**src/rtl/bram_arb_pkg.sv**
```systemverilog
// -----------------------------------------------------------------------------
// bram_arb_pkg
//   Shared definitions for the two-port block-RAM arbiter: port count, default
//   RAM geometry, the port identifier enum and a request record at the default
//   geometry (handy for requester models and benches).
// -----------------------------------------------------------------------------
package bram_arb_pkg;

  localparam int NUM_PORTS  = 2;
  localparam int ADDR_W_DEF = 12;
  localparam int DATA_W_DEF = 32;
  localparam int BE_W_DEF   = DATA_W_DEF / 8;

  typedef enum logic {
    PORT0 = 1'b0,  // instruction fetch
    PORT1 = 1'b1   // load/store
  } port_id_t;

  typedef struct packed {
    logic [ADDR_W_DEF-1:0] addr;
    logic                  we;
    logic [BE_W_DEF-1:0]   be;
    logic [DATA_W_DEF-1:0] wdata;
  } bram_req_t;

endpackage

```
**src/rtl/rr_arbiter2.sv**
```systemverilog
// -----------------------------------------------------------------------------
// rr_arbiter2
//   Two-way round-robin arbiter. Grants combinationally among the eligible
//   requests; when both are eligible the port not granted most recently wins.
//   The last-grant flop moves only when a grant is actually issued.
//
//   clk        in   clock, rising edge
//   rst        in   synchronous active-high reset (forces grant to zero)
//   i_req      in   eligible request vector, bit i = port i
//   i_advance  in   a grant is being taken this cycle
//   o_grant    out  one-hot grant (all zero when nothing eligible)
// -----------------------------------------------------------------------------
module rr_arbiter2
  import bram_arb_pkg::*;
(
  input  logic                 clk,
  input  logic                 rst,
  input  logic [NUM_PORTS-1:0] i_req,
  input  logic                 i_advance,
  output logic [NUM_PORTS-1:0] o_grant
);

  port_id_t r_last_grant;

  // Reset to PORT1 so that port 0 wins the first contended round.
  // NOTE: sequential state is written with non-blocking assignments only, so
  // every flop samples pre-edge values regardless of block evaluation order.
  always_ff @(posedge clk) begin
    if (rst) begin
      r_last_grant <= PORT1;
    end else if (i_advance) begin
      r_last_grant <= o_grant[1] ? PORT1 : PORT0;
    end
  end

  // NOTE: o_grant is given a default before any branch; without it a path
  // that leaves it unassigned would infer a latch.
  always_comb begin
    o_grant = '0;
    if (!rst) begin
      case (i_req)
        2'b01:   o_grant = 2'b01;
        2'b10:   o_grant = 2'b10;
        2'b11:   o_grant = (r_last_grant == PORT0) ? 2'b10 : 2'b01;
        default: o_grant = '0;
      endcase
    end
  end

endmodule

```
**src/rtl/bram_arbiter.sv**
```systemverilog
// -----------------------------------------------------------------------------
// bram_arbiter
//   Shares one single-port, one-cycle-latency block RAM between the fetch
//   port (0) and the load/store port (1). Requests are granted round-robin,
//   RAM controls are driven straight from the winner, read data is captured
//   into a per-port response register and held until the requester takes it.
//
//   CLOCK_50                 in   clock, rising edge
//   rst                      in   synchronous active-high reset
//   reqN_valid/ready         in/out request handshake (ready = grant)
//   reqN_addr/we/be/wdata    in   request payload, held until ready
//   rspN_valid/rdata         out  read response, held until rspN_ready
//   rspN_ready               in   requester accepts response
//   ram_addr/we/be/wdata     out  RAM control, valid in the grant cycle
//   ram_rdata                in   RAM data, valid the cycle after the address
// -----------------------------------------------------------------------------
module bram_arbiter
  import bram_arb_pkg::*;
#(
  parameter int ADDR_W = ADDR_W_DEF,
  parameter int DATA_W = DATA_W_DEF
) (
  input  logic                  CLOCK_50,
  input  logic                  rst,

  input  logic                  req0_valid,
  output logic                  req0_ready,
  input  logic [ADDR_W-1:0]     req0_addr,
  input  logic                  req0_we,
  input  logic [DATA_W/8-1:0]   req0_be,
  input  logic [DATA_W-1:0]     req0_wdata,

  input  logic                  req1_valid,
  output logic                  req1_ready,
  input  logic [ADDR_W-1:0]     req1_addr,
  input  logic                  req1_we,
  input  logic [DATA_W/8-1:0]   req1_be,
  input  logic [DATA_W-1:0]     req1_wdata,

  output logic                  rsp0_valid,
  output logic [DATA_W-1:0]     rsp0_rdata,
  input  logic                  rsp0_ready,

  output logic                  rsp1_valid,
  output logic [DATA_W-1:0]     rsp1_rdata,
  input  logic                  rsp1_ready,

  output logic [ADDR_W-1:0]     ram_addr,
  output logic                  ram_we,
  output logic [DATA_W/8-1:0]   ram_be,
  output logic [DATA_W-1:0]     ram_wdata,
  input  logic [DATA_W-1:0]     ram_rdata
);

  localparam int BE_W = DATA_W / 8;

  typedef struct packed {
    logic [ADDR_W-1:0] addr;
    logic              we;
    logic [BE_W-1:0]   be;
    logic [DATA_W-1:0] wdata;
  } req_t;

  req_t                 w_req [NUM_PORTS];
  req_t                 w_win;
  logic [NUM_PORTS-1:0] w_req_valid;
  logic [NUM_PORTS-1:0] w_rsp_ready;
  logic [NUM_PORTS-1:0] w_inflight;
  logic [NUM_PORTS-1:0] w_rsp_valid;
  logic [NUM_PORTS-1:0] w_elig;
  logic [NUM_PORTS-1:0] w_grant;
  logic                 w_any_grant;
  logic [DATA_W-1:0]    w_rsp_rdata [NUM_PORTS];

  logic [ADDR_W-1:0]    r_hold_addr;
  logic [DATA_W-1:0]    r_hold_wdata;

  assign w_req[0] = '{addr: req0_addr, we: req0_we, be: req0_be, wdata: req0_wdata};
  assign w_req[1] = '{addr: req1_addr, we: req1_we, be: req1_be, wdata: req1_wdata};

  assign w_req_valid = {req1_valid, req0_valid};
  assign w_rsp_ready = {rsp1_ready, rsp0_ready};

  // Writes never produce a response, so they are always eligible. A read
  // needs a free response slot: nothing in flight, and the held response
  // either absent or being drained this very cycle.
  always_comb begin
    w_elig = '0;
    for (int i = 0; i < NUM_PORTS; i++) begin
      w_elig[i] = w_req_valid[i] &&
                  (w_req[i].we ||
                   (!w_inflight[i] && (!w_rsp_valid[i] || w_rsp_ready[i])));
    end
  end

  rr_arbiter2 u_rr (
    .clk       (CLOCK_50),
    .rst       (rst),
    .i_req     (w_elig),
    .i_advance (w_any_grant),
    .o_grant   (w_grant)
  );

  assign w_any_grant = |w_grant;
  assign w_win       = w_grant[1] ? w_req[1] : w_req[0];

  assign req0_ready  = w_grant[0];
  assign req1_ready  = w_grant[1];

  // Address and write data hold the last granted values on idle cycles so the
  // RAM inputs do not toggle when nothing is being accessed.
  always_ff @(posedge CLOCK_50) begin
    if (rst) begin
      r_hold_addr  <= '0;
      r_hold_wdata <= '0;
    end else if (w_any_grant) begin
      r_hold_addr  <= w_win.addr;
      r_hold_wdata <= w_win.wdata;
    end
  end

  always_comb begin
    ram_addr  = r_hold_addr;
    ram_wdata = r_hold_wdata;
    ram_we    = 1'b0;
    ram_be    = '0;
    if (rst) begin
      ram_addr  = '0;
      ram_wdata = '0;
    end else if (w_any_grant) begin
      ram_addr  = w_win.addr;
      ram_wdata = w_win.wdata;
      ram_we    = w_win.we;
      ram_be    = w_win.we ? w_win.be : '0;
    end
  end

  // One response slot per port. A read granted at T is in flight during T+1;
  // the RAM data present in T+1 is captured at its closing edge, so the
  // response is visible from T+2. Only one read can be in flight overall
  // because at most one grant happens per cycle.
  for (genvar gi = 0; gi < NUM_PORTS; gi++) begin : g_slot
    logic              r_inflight;
    logic              r_rsp_valid;
    logic [DATA_W-1:0] r_rsp_rdata;

    always_ff @(posedge CLOCK_50) begin
      if (rst) begin
        r_inflight  <= 1'b0;
        r_rsp_valid <= 1'b0;
        r_rsp_rdata <= '0;
      end else begin
        r_inflight <= w_grant[gi] && !w_req[gi].we;
        if (r_inflight) begin
          r_rsp_valid <= 1'b1;
          r_rsp_rdata <= ram_rdata;
        end else if (w_rsp_ready[gi]) begin
          r_rsp_valid <= 1'b0;
        end
      end
    end

    assign w_inflight[gi]  = r_inflight;
    assign w_rsp_valid[gi] = r_rsp_valid;
    assign w_rsp_rdata[gi] = r_rsp_rdata;
  end

  assign rsp0_valid = w_rsp_valid[0];
  assign rsp1_valid = w_rsp_valid[1];
  assign rsp0_rdata = w_rsp_rdata[0];
  assign rsp1_rdata = w_rsp_rdata[1];

endmodule

```
**config.mk**
```make
export PLATFORM = ihp-sg13g2
export DESIGN_NAME = bram_arbiter
export DESIGN_NICKNAME = d
export VERILOG_FILES = /design/src/rtl/bram_arb_pkg.sv /design/src/rtl/rr_arbiter2.sv /design/src/rtl/bram_arbiter.sv
export SDC_FILE = /design/constraint.sdc
export NUM_CORES = 1
export LEC_CHECK = 0
export ABC_AREA = 1
export BUFFER_PORTS_ARGS = -buffer_cell sg13g2_buf_2
export CORE_MARGIN = 24
export CORE_UTILIZATION = 53
export DETAILED_ROUTE_END_ITERATION = 8
export PLACE_DENSITY = 0.87
export RECOVER_POWER = 50
export SLEW_MARGIN = 10
export SYNTH_ARGS = -nofsm -noshare
export SYNTH_HDL_FRONTEND = slang
export SYNTH_SLANG_ARGS = --single-unit
```
**constraint.sdc**
```tcl
create_clock -name CLOCK_50 -period 2.5 [get_ports CLOCK_50]
set_clock_uncertainty 0.15 [all_clocks]
set_input_delay 0.25 -clock CLOCK_50 [delete_from_list [all_inputs] [get_ports CLOCK_50]]
set_output_delay 0.25 -clock CLOCK_50 [all_outputs]
set_load 0.02 [all_outputs]
```
==> run_results.csv, run 1 <==
group,metric,value,unit
run_status,run_status,"finished with violations",
run_status,violations,"max-fanout violations",
logic_synthesis,synth-main-ff-cell,"dfrbpq_1",
finish,mostFrequentLayoutCell,"buf_2",
floorplan,io_pins,253,
cts,cts-buffers-inserted,49,
finish,final_layout_size_suffix_gt1_frac,0.222,
hold_path,min-delay-start,"req1_wdata[21]",
hold_path,min_delay_path_depth,5,
pwr,power_frac_comb,0.145,
cts,clk_root_buffer_cell,"buf_4",
finish,n_antenna_cell,0,
pwr,sw_frac_of_total,0.211,
place,numPortBuffers,252,
route,drt-vias-per-instance,5.78,
floorplan,die_height,184,µm
sta,endpoints_failing_hold,0,
logic_synthesis,synth.yosys.seq_area_share,0.561,
setup_path,ff2ff_setup_slack,0.37,ns
sta,post-route-min-period,2.45,ns
sta,maxSlewViolCount,0,
finish,seq_area,5540,µm²
pwr,power.density,310,nW/µm²
route,detail_route.iter0.violations,731,
pwr,netSwitchingPower,1.04,mW
sta,fmax,407,MHz
floorplan,fp.dieArea,34000,µm²
logic_synthesis,ys_warn_count,1,
logic_synthesis,seq_cells_post_synth,113,
route,drt_wl_total,36800,µm
logic_synthesis,synthSimpleGateAreaFrac,0.218,
cts,ctsHtreeMaxLevel,5,
logic_synthesis,synthesis.area_per_instance,15.5,µm²
pwr,pwr-share-seq,0.534,
logic_synthesis,synthesis.area,9860,µm²
floorplan,rows,35,
pwr,irDropWorstVdd,5.64,mV
setup_path,reg2reg_depth,13,
logic_synthesis,yosys.area.top_type_share,0.561,
floorplan,chip_width,184,µm
finish,mostFrequentLayoutCells,"buf_2, dlygate4sd3_1, buf_1",
global_route,total_track_usage,0.140,
setup_path,cp-start-kind,"input pin",
sta,post-route-worst-setup-slack,0.0457,ns
sta,setup-tns-final,0,ns
logic_synthesis,synth_cell_type_count,19,
logic_synthesis,synthXorXnorAreaFrac,0,
sta,fanout_violations,1,
cts,cts_tree,"built",
route,detail-route-antenna-nets,0,
route,avgRoutedWirePerCell,30.4,µm
logic_synthesis,synth_compound_gate_area_share,0.121,
route,drcViolationCount,0,
setup_path,worstSetupEndpointType,"output pin",
logic_synthesis,synthesis.instances,637,
sta,tightest_slew,0.257,ns
logic_synthesis,synth_comb_area_leader,"simple AND/OR/NAND/NOR gates",
sta,setup_viol_count_final,0,
logic_synthesis,synth_top_cells_by_area,"dfrbpq_1, nand3_1, nand2_1",
sta,post-route-period-util,0.982,
place,dp_hpwl,21200,µm
hold_path,min_delay_worst_endpoint,"r_hold_wdata[21]$_DFF_P_",
global_route,grt_antenna_before_repair,0,
global_route,pin_count_of_the_biggest_net_entering_global_routing,17,
pwr,intPower,3.89,mW
hold_path,min_path_type,"input pin to flip-flop",
sta,timing.slew.headroom,0.897,
floorplan,initial_utilization,0.547,
logic_synthesis,post_synth_mux_area_share,0,
setup_path,timing.critical_path.required,2.10,ns
pwr,post-layout-total-power,4.93,mW
place,gpl.final_weighted_congestion,0.617,
setup_path,worstPathArrival,2.05,ns
floorplan,tap_cells,0,
global_route,global_route_wire_length_before_repair,51900,µm
route,drtPass1Iterations,4,
cts,clock_latency,0.41,ns
global_route,number_of_global_route_vias_before_repair,6596,
pwr,leakage,292,nW
run,cap_violations,0,
place,place_ws,0.432,ns
finish,design_area,15900,µm²
cts,cts_num_sinks,113,
setup_path,crit-reg2reg-capture,"r_hold_addr[9]$_DFF_P_",
finish,final_net_count,1335,
finish,fillerInstances,546,
place,post_dp_cell_area,12900,µm²
floorplan,core-area,18000,µm²
setup_path,critical_path_class,"input pin to output pin",
logic_synthesis,yosys.area.top_type,"dfrbpq_1",
finish,multi_input_comb_area,3350,µm²
cts,cts.path.max_buffers,3,
global_route,globalRoute.totalOverflow,0,
route,vias,7002,
pwr,clock_power_share,0.321,
setup_path,timing.critical_path.fanout_max,8,
cts,clkTransAtPathRegs,0.03,ns
setup_path,critical_path.reg2reg.startpoint,"g_slot[0].r_inflight$_SDFF_PP0_",
finish,syn_to_final_growth,61.3,%
-- repair_timing --
item,in CTS,in global routing
resized for setup,0,24
endpoints found under the setup margin,0,46
hold buffers,122,0
setup buffers,0,12
hold endpoints to repair,113,0
-- metal layers --
layer / wire (µm) / GRT usage / part of all wire / vias up
Metal1: - / - / - / 3153
Metal2: 18800 / 0.372 / 0.51 / 3331
Metal3: 14500 / 0.193 / 0.39 / 514
Metal4: 3490 / 0.0152 / 0.095 / 4
Metal5: 63 / 0 / 0.0017 / -
-- cell usage after synthesis, types with 4 or more instances --
cell	n
a21oi_1	68
buf_1	31
buf_2	10
buf_8	6
dfrbpq_1	113
inv_1	83
nand2_1	99
nand2_2	7
nand2b_1	45
nand3_1	95
nor2b_1	4
o21ai_1	64
-- cell families after synthesis --
logic type,after synthesis
AND/OR/NAND/NOR,255
buffers and inverters,136
AO/OA/AOI/OAI,132
flip-flops,113
other,1
-- power groups by stage --
| stage | sequential, mW | combinational [mW] | clock (mW) |
|---|---|---|---|
| floorplan | 2.67 | 0.262 | 0 |
| global placement | 2.65 | 0.495 | 0 |
| detailed placement | 2.65 | 0.506 | 0 |
| CTS | 2.63 | 0.656 | 1.56 |
| global route | 2.64 | 0.760 | 1.69 |
| finish | 2.63 | 0.714 | 1.59 |
-- worst max path at each step --
stage                    endpoint        from
finish               ram_addr[11]  rsp0_ready
global placement      ram_addr[8]         rst
floorplan               ram_be[0]  rsp1_ready
detailed placement  ram_wdata[21]  rsp0_ready
CTS                   ram_addr[7]  rsp0_ready
global route          ram_addr[9]  rsp0_ready
-- worst max-delay path, cell delays in order --
cell and delay, ns:
dlygate4sd3_1 0.38, buf_1 0.09, inv_2 0.03, nand2_2 0.04, nand2_1 0.04, nand2_1 0.07
nand2_1 0.09, a21oi_2 0.14, buf_1 0.11, buf_1 0.08, nor2_2 0.16, buf_8 0.14
buf_1 0.13, nand2_1 0.10, nand2_1 0.09, buf_2 0.13
-- area by class of cell --
type / instances / share of cell area
inverter: 86 / 0.0299
clock inverter: 15 / 0.00513
sequential: 113 / 0.348
multi-input combinational: 387 / 0.211
clock buffer: 49 / 0.0538
timing repair buffer: 449 / 0.301
tie: 113 / 0.0516
-- stage by stage --
stage / utilization / hold slack [ns] / cells
final: 0.882 / 0.0254 / 1212
after global routing: 0.882 / 0.0268 / 1212
after CTS: 0.880 / 0.00274 / 1200
after detailed placement: 0.717 / 0.140 / 1014
after global placement: 0.717 / 0.138 / 1014
after floorplan: - / 0.133 / 749
-- state kept, by name (all words and copies together) (netlist names) --
name               cells
rsp0_valid             1
r_hold_addr           12
rsp0_rdata            32
r_hold_wdata          32
u_rr.r_last_grant      1
rsp1_valid             1
rsp1_rdata            32
g_slot.r_inflight      2
Note: power is estimated with default switching activity, not from simulation.
==> run 2: changes to the inputs <==
BUFFER_PORTS_ARGS = -buffer_cell sg13g2_buf_4   (was -buffer_cell sg13g2_buf_2)
CORE_UTILIZATION = 30   (was 53)
PLACE_DENSITY = not set   (was 0.87)
==> run_results.csv, run 2 (synthesis results as in run 1) <==
group,metric,value,unit
floorplan,chip_width,229,µm
setup_path,worstSetupEndpointType,"output pin",
finish,final_layout_size_suffix_gt1_frac,0.220,
sta,endpoints_failing_hold,0,
setup_path,critPathLaunch,"rsp0_ready",
sta,tightest_slew,0.270,ns
place,dp_hpwl,23300,µm
floorplan,fp.dieArea,52600,µm²
sta,hold_slack,0.0196,ns
setup_path,crit-reg2reg-capture,"r_hold_wdata[1]$_DFF_P_",
setup_path,critical_path.reg2reg.startpoint,"rsp0_valid$_SDFFE_PP0P_",
floorplan,core-area,32100,µm²
finish,fraction_of_the_core_area_covered_by_cells_at_the_end_of_the_flow,0.510,
global_route,global_route_wire_length_before_repair,43700,µm
run_status,run_status,"finished with violations",
run,cap_violations,0,
setup_path,timing.critical_path.required,2.10,ns
cts,cts_tree,"built",
route,avgRoutedWirePerCell,25.9,µm
cts,cts.path.max_buffers,3,
finish,seq_area,5540,µm²
sta,post-route-min-period,2.34,ns
global_route,globalRoute.totalOverflow,0,
sta,post-route-period-util,0.937,
finish,mostFrequentLayoutCell,"buf_4",
cts,clk_root_buffer_cell,"buf_8",
cts,ctsHtreeMaxLevel,5,
route,drtPass1Iterations,4,
finish,final_net_count,1264,
floorplan,die_height,229,µm
place,gpl.final_weighted_congestion,0.598,
route,drcViolationCount,0,
cts,cts-buffers-inserted,49,
setup_path,timing.critical_path.fanout_max,7,
global_route,grt_antenna_before_repair,0,
floorplan,tap_cells,0,
setup_path,crit_path_end,"ram_wdata[23]",
route,detail-route-antenna-nets,0,
setup_path,worstPathArrival,1.94,ns
hold_path,min_path_type,"input pin to flip-flop",
global_route,pin_count_of_the_biggest_net_entering_global_routing,17,
global_route,number_of_global_route_vias_before_repair,6111,
finish,n_antenna_cell,0,
sta,maxSlewViolCount,0,
route,detail_route.iter0.violations,180,
setup_path,ff2ff_setup_slack,0.90,ns
setup_path,critical_path_class,"input pin to output pin",
sta,timing.slew.headroom,0.892,
finish,non_filler_cells_final,1141,
cts,clkTransAtPathRegs,0.02,ns
setup_path,reg2reg_depth,10,
setup_path,cp-start-kind,"input pin",
run_status,violations,"max-fanout violations",
floorplan,initial_utilization,0.307,
sta,setup_viol_count_final,0,
pwr,power.density,363,nW/µm²
pwr,irDropWorstVdd,5.11,mV
finish,multi_input_comb_area,3350,µm²
sta,post-route-worst-setup-slack,0.159,ns
cts,cts_num_sinks,113,
finish,mostFrequentLayoutCells,"buf_4, buf_1, dfrbpq_1, tiehi, nand2_1",
floorplan,rows,47,
sta,fanout_violations,1,
global_route,total_track_usage,0.0756,
hold_path,min-delay-start,"req0_wdata[28]",
route,drt-vias-per-instance,4.84,
floorplan,io_pins,253,
place,place_ws,0.444,ns
place,numPlacedInstances,1018,
cts,clock_latency,0.36,ns
route,drt_wl_total,29500,µm
sta,fmax,427,MHz
sta,setup-tns-final,0,ns
pwr,leakage,1110,nW
finish,fillerInstances,1870,
place,numPortBuffers,252,
route,vias,5517,
finish,syn_to_final_growth,66.4,%
==> run 2: cell types whose count changed in the layout (fill, tap and decap cells not counted), sizes merged <==
cell         delta
dlygate4sd3    -63
buf             -8
==> run 2: area by class of cell <==
type / count / share of cell area
repair buffers: 378 / 0.283
clock inverters: 15 / 0.00498
inverters: 86 / 0.0289
multi-input cells: 387 / 0.204
tie cells: 113 / 0.0500
flip-flops and latches: 113 / 0.337
clock buffers: 49 / 0.0917
==> run 2: critical path, cell delays in order <==
cell and delay [ns]:
dlygate4sd3_1 0.35, buf_4 0.09, inv_2 0.03, nand2_1 0.04, nand2_1 0.06, nand2_1 0.05, nand2_1 0.11, a21oi_2 0.16
buf_1 0.20, buf_1 0.15, buf_1 0.18, nand3_1 0.11, nand2_1 0.06, buf_4 0.11
==> run 2: where the power goes <==
group | switching, mW | internal [mW]
logic | 0.332 | 0.320
registers | 0.0288 | 2.60
clock network | 0.757 | 1.91
total | 1.12 | 4.83
==> run 2: worst min path at each step <==
stage,to,slack [ns],cells after the start
after floorplan,rsp0_valid$_SDFFE_PP0P_,0.13,2
after global placement,r_hold_wdata[0]$_DFF_P_,0.14,2
after detailed placement,r_hold_wdata[3]$_DFF_P_,0.15,2
after CTS,r_hold_wdata[28]$_DFF_P_,0.0004,4
after global routing,r_hold_wdata[11]$_DFF_P_,0.03,4
final,r_hold_wdata[28]$_DFF_P_,0.02,4
==> run 2: per-stage QoR <==
stage / power [mW] / cell area, µm²
after detailed placement: 3.27 / 14300
final: 5.95 / 16400
after global routing: 6.18 / 16400
after floorplan: 2.93 / 10700
after CTS: 6.02 / 16900
after global placement: 3.26 / 14300
==> run 2: per-layer routing <==
layer   vias to the layer above  wire (µm)  GRT usage
Metal1                     3021          -          -
Metal2                     2450      14900      0.174
Metal3                       46      14400      0.132
Metal4                        0        243   0.000756
Metal5                        -          0          0
==> run 2: timing repair <==
item	4_1_cts	5_1_grt
hold buffers	59	0
endpoints found under the setup margin	0	24
endpoints found under the hold margin	90	0
gates resized for setup	0	5
setup buffers	0	0
==> run 3: changes to the inputs <==
CTS_BUF_LIST = sg13g2_buf_2   (was not set)
clock period = 2.1 ns   (was 2.5 ns; I/O delays follow)
==> run_results.csv, run 3 (synthesis results as in run 1) <==
group,metric,value,unit
run,cap_violations,0,
setup_path,crit_path_frequent_cell,"buf_4",
cts,cts_tree,"built",
sta,fmax,502,MHz
sta,post-route-period-util,0.948,
pwr,leakage,1070,nW
setup_path,slowest_delay,0.35,ns
pwr,post-layout-total-power,5.21,mW
place,dp_hpwl,23400,µm
route,drtPass1Iterations,4,
run_status,violations,"max-fanout violations",
place,place_ws,0.288,ns
sta,setup_viol_count_final,0,
cts,cts_num_sinks,113,
hold_path,min_path_type,"input pin to flip-flop",
sta,timing.slew.headroom,0.924,
place,numPortBuffers,252,
sta,maxSlewViolCount,0,
finish,n_antenna_cell,0,
setup_path,critPathBufInv,7,
sta,post-route-worst-setup-slack,0.109,ns
pwr,power.density,298,nW/µm²
setup_path,critical_path_class,"input pin to output pin",
finish,mostFrequentLayoutCells,"buf_4, dlygate4sd3_1, tiehi",
floorplan,io_pins,253,
route,avgRoutedWirePerCell,25.4,µm
global_route,grt_antenna_before_repair,0,
place,gpl.final_weighted_congestion,0.600,
cts,clk_root_buffer_cell,"buf_2",
setup_path,timing.critical_path.required,1.74,ns
setup_path,timing.critical_path.max_delay_family,"buffers and inverters",
global_route,globalRoute.totalOverflow,0,
setup_path,timing.critical_path.fanout_max,8,
sta,hold_slack,0.0893,ns
floorplan,die_height,229,µm
finish,syn_to_final_growth,77.1,%
route,detail_route.iter0.violations,215,
floorplan,rows,47,
setup_path,worstSetupEndpointType,"output pin",
hold_path,min-delay-start,"rst",
route,detail-route-antenna-nets,0,
finish,final_layout_size_suffix_gt1_frac,0.292,
route,drt-vias-per-instance,4.79,
setup_path,critPathLaunch,"rsp0_ready",
cts,clkTransAtPathRegs,0.05,ns
global_route,number_of_global_route_vias_before_repair,6343,
sta,endpoints_failing_hold,0,
cts,clock_latency,0.41,ns
finish,mostFrequentLayoutCell,"buf_4",
cts,ctsHtreeMaxLevel,5,
finish,non_filler_cells_final,1233,
finish,final_net_count,1356,
floorplan,tap_cells,0,
floorplan,initial_utilization,0.307,
route,drt_wl_total,31300,µm
finish,fraction_of_the_core_area_covered_by_cells_at_the_end_of_the_flow,0.543,
place,numPlacedInstances,1021,
sta,post-route-min-period,1.99,ns
cts,cts.path.max_buffers,3,
pwr,irDropWorstVdd,2.83,mV
floorplan,chip_width,229,µm
global_route,pin_count_of_the_biggest_net_entering_global_routing,17,
setup_path,critical_path.reg2reg.startpoint,"rsp1_valid$_SDFFE_PP0P_",
setup_path,worstPathArrival,1.63,ns
global_route,global_route_wire_length_before_repair,46000,µm
setup_path,cp-start-kind,"input pin",
sta,grt_setup_unrepaired,"true",
run_status,run_status,"finished with violations",
floorplan,core-area,32100,µm²
floorplan,fp.dieArea,52600,µm²
setup_path,timing.critical_path.slowest_stage_cell,"dlygate4sd3_1",
sta,tightest_slew,0.191,ns
cts,cts-buffers-inserted,49,
setup_path,crit_path_cell_trace,"dlygate4sd3_1, buf_4, inv_2, nand2_2, nand2_1, nand2_1, nand2_2, a21oi_2, buf_8, buf_4, buf_4, nand3_1, nand2_1, buf_4",
route,vias,5911,
route,drcViolationCount,0,
sta,fanout_violations,1,
global_route,total_track_usage,0.0786,
-- run 3: cell type report --
type / instances / area, µm²
clock inverters: 15 / 81.6
fillers: 1793 / 14700
flip-flops and latches: 113 / 5540
tie cells: 113 / 820
multi-input cells: 387 / 3390
inverters: 86 / 474
clock buffers: 49 / 445
repair buffers: 470 / 6720
-- run 3: report_power, final --
part	switching (mW)	internal, mW	total, mW
clock	0.597	0.478	1.08
combinational	0.433	0.582	1.01
sequential	0.0386	3.08	3.12
-- run 3: path summary, 6_finish.rpt --
check	to	slack [ns]	cells after the start
worst max register to register	r_hold_wdata[6]$_DFF_P_	0.33	13
worst max-delay path	ram_wdata[23]	0.11	14
worst min register to register	rsp0_valid$_SDFFE_PP0P_	0.17	2
worst min-delay path	rsp0_rdata[31]$_SDFFE_PP0P_	0.09	5
-- run 3: worst min-delay path, stage by stage --
cell     delay [ns]
buf_4          0.07
inv_1          0.07
buf_1          0.17
o21ai_1        0.07
a21oi_1        0.04
-- run 3: stage by stage --
stage | setup TNS (ns) | cell area (µm²)
floorplan | 0 | 10700
global placement | 0 | 14400
detailed placement | 0 | 14400
CTS | 0 | 17100
global route | -0.294 | 17500
finish | 0 | 17500
-- run 3: metal layers --
layer	routed length [µm]	share of wire	vias up	global-route usage
Metal1	-	-	3196	-
Metal2	15700	0.50	2603	0.183
Metal3	14900	0.48	112	0.135
Metal4	684	0.022	0	0.00109
Metal5	0	0	-	0
-- run 3: what timing repair did --
action	4_1_cts	5_1_grt
setup endpoints to repair	47	49
hold buffers	129	0
pin swaps	0	7
gates resized for setup	10	56
setup buffers	4	16
hold endpoints to repair	113	0
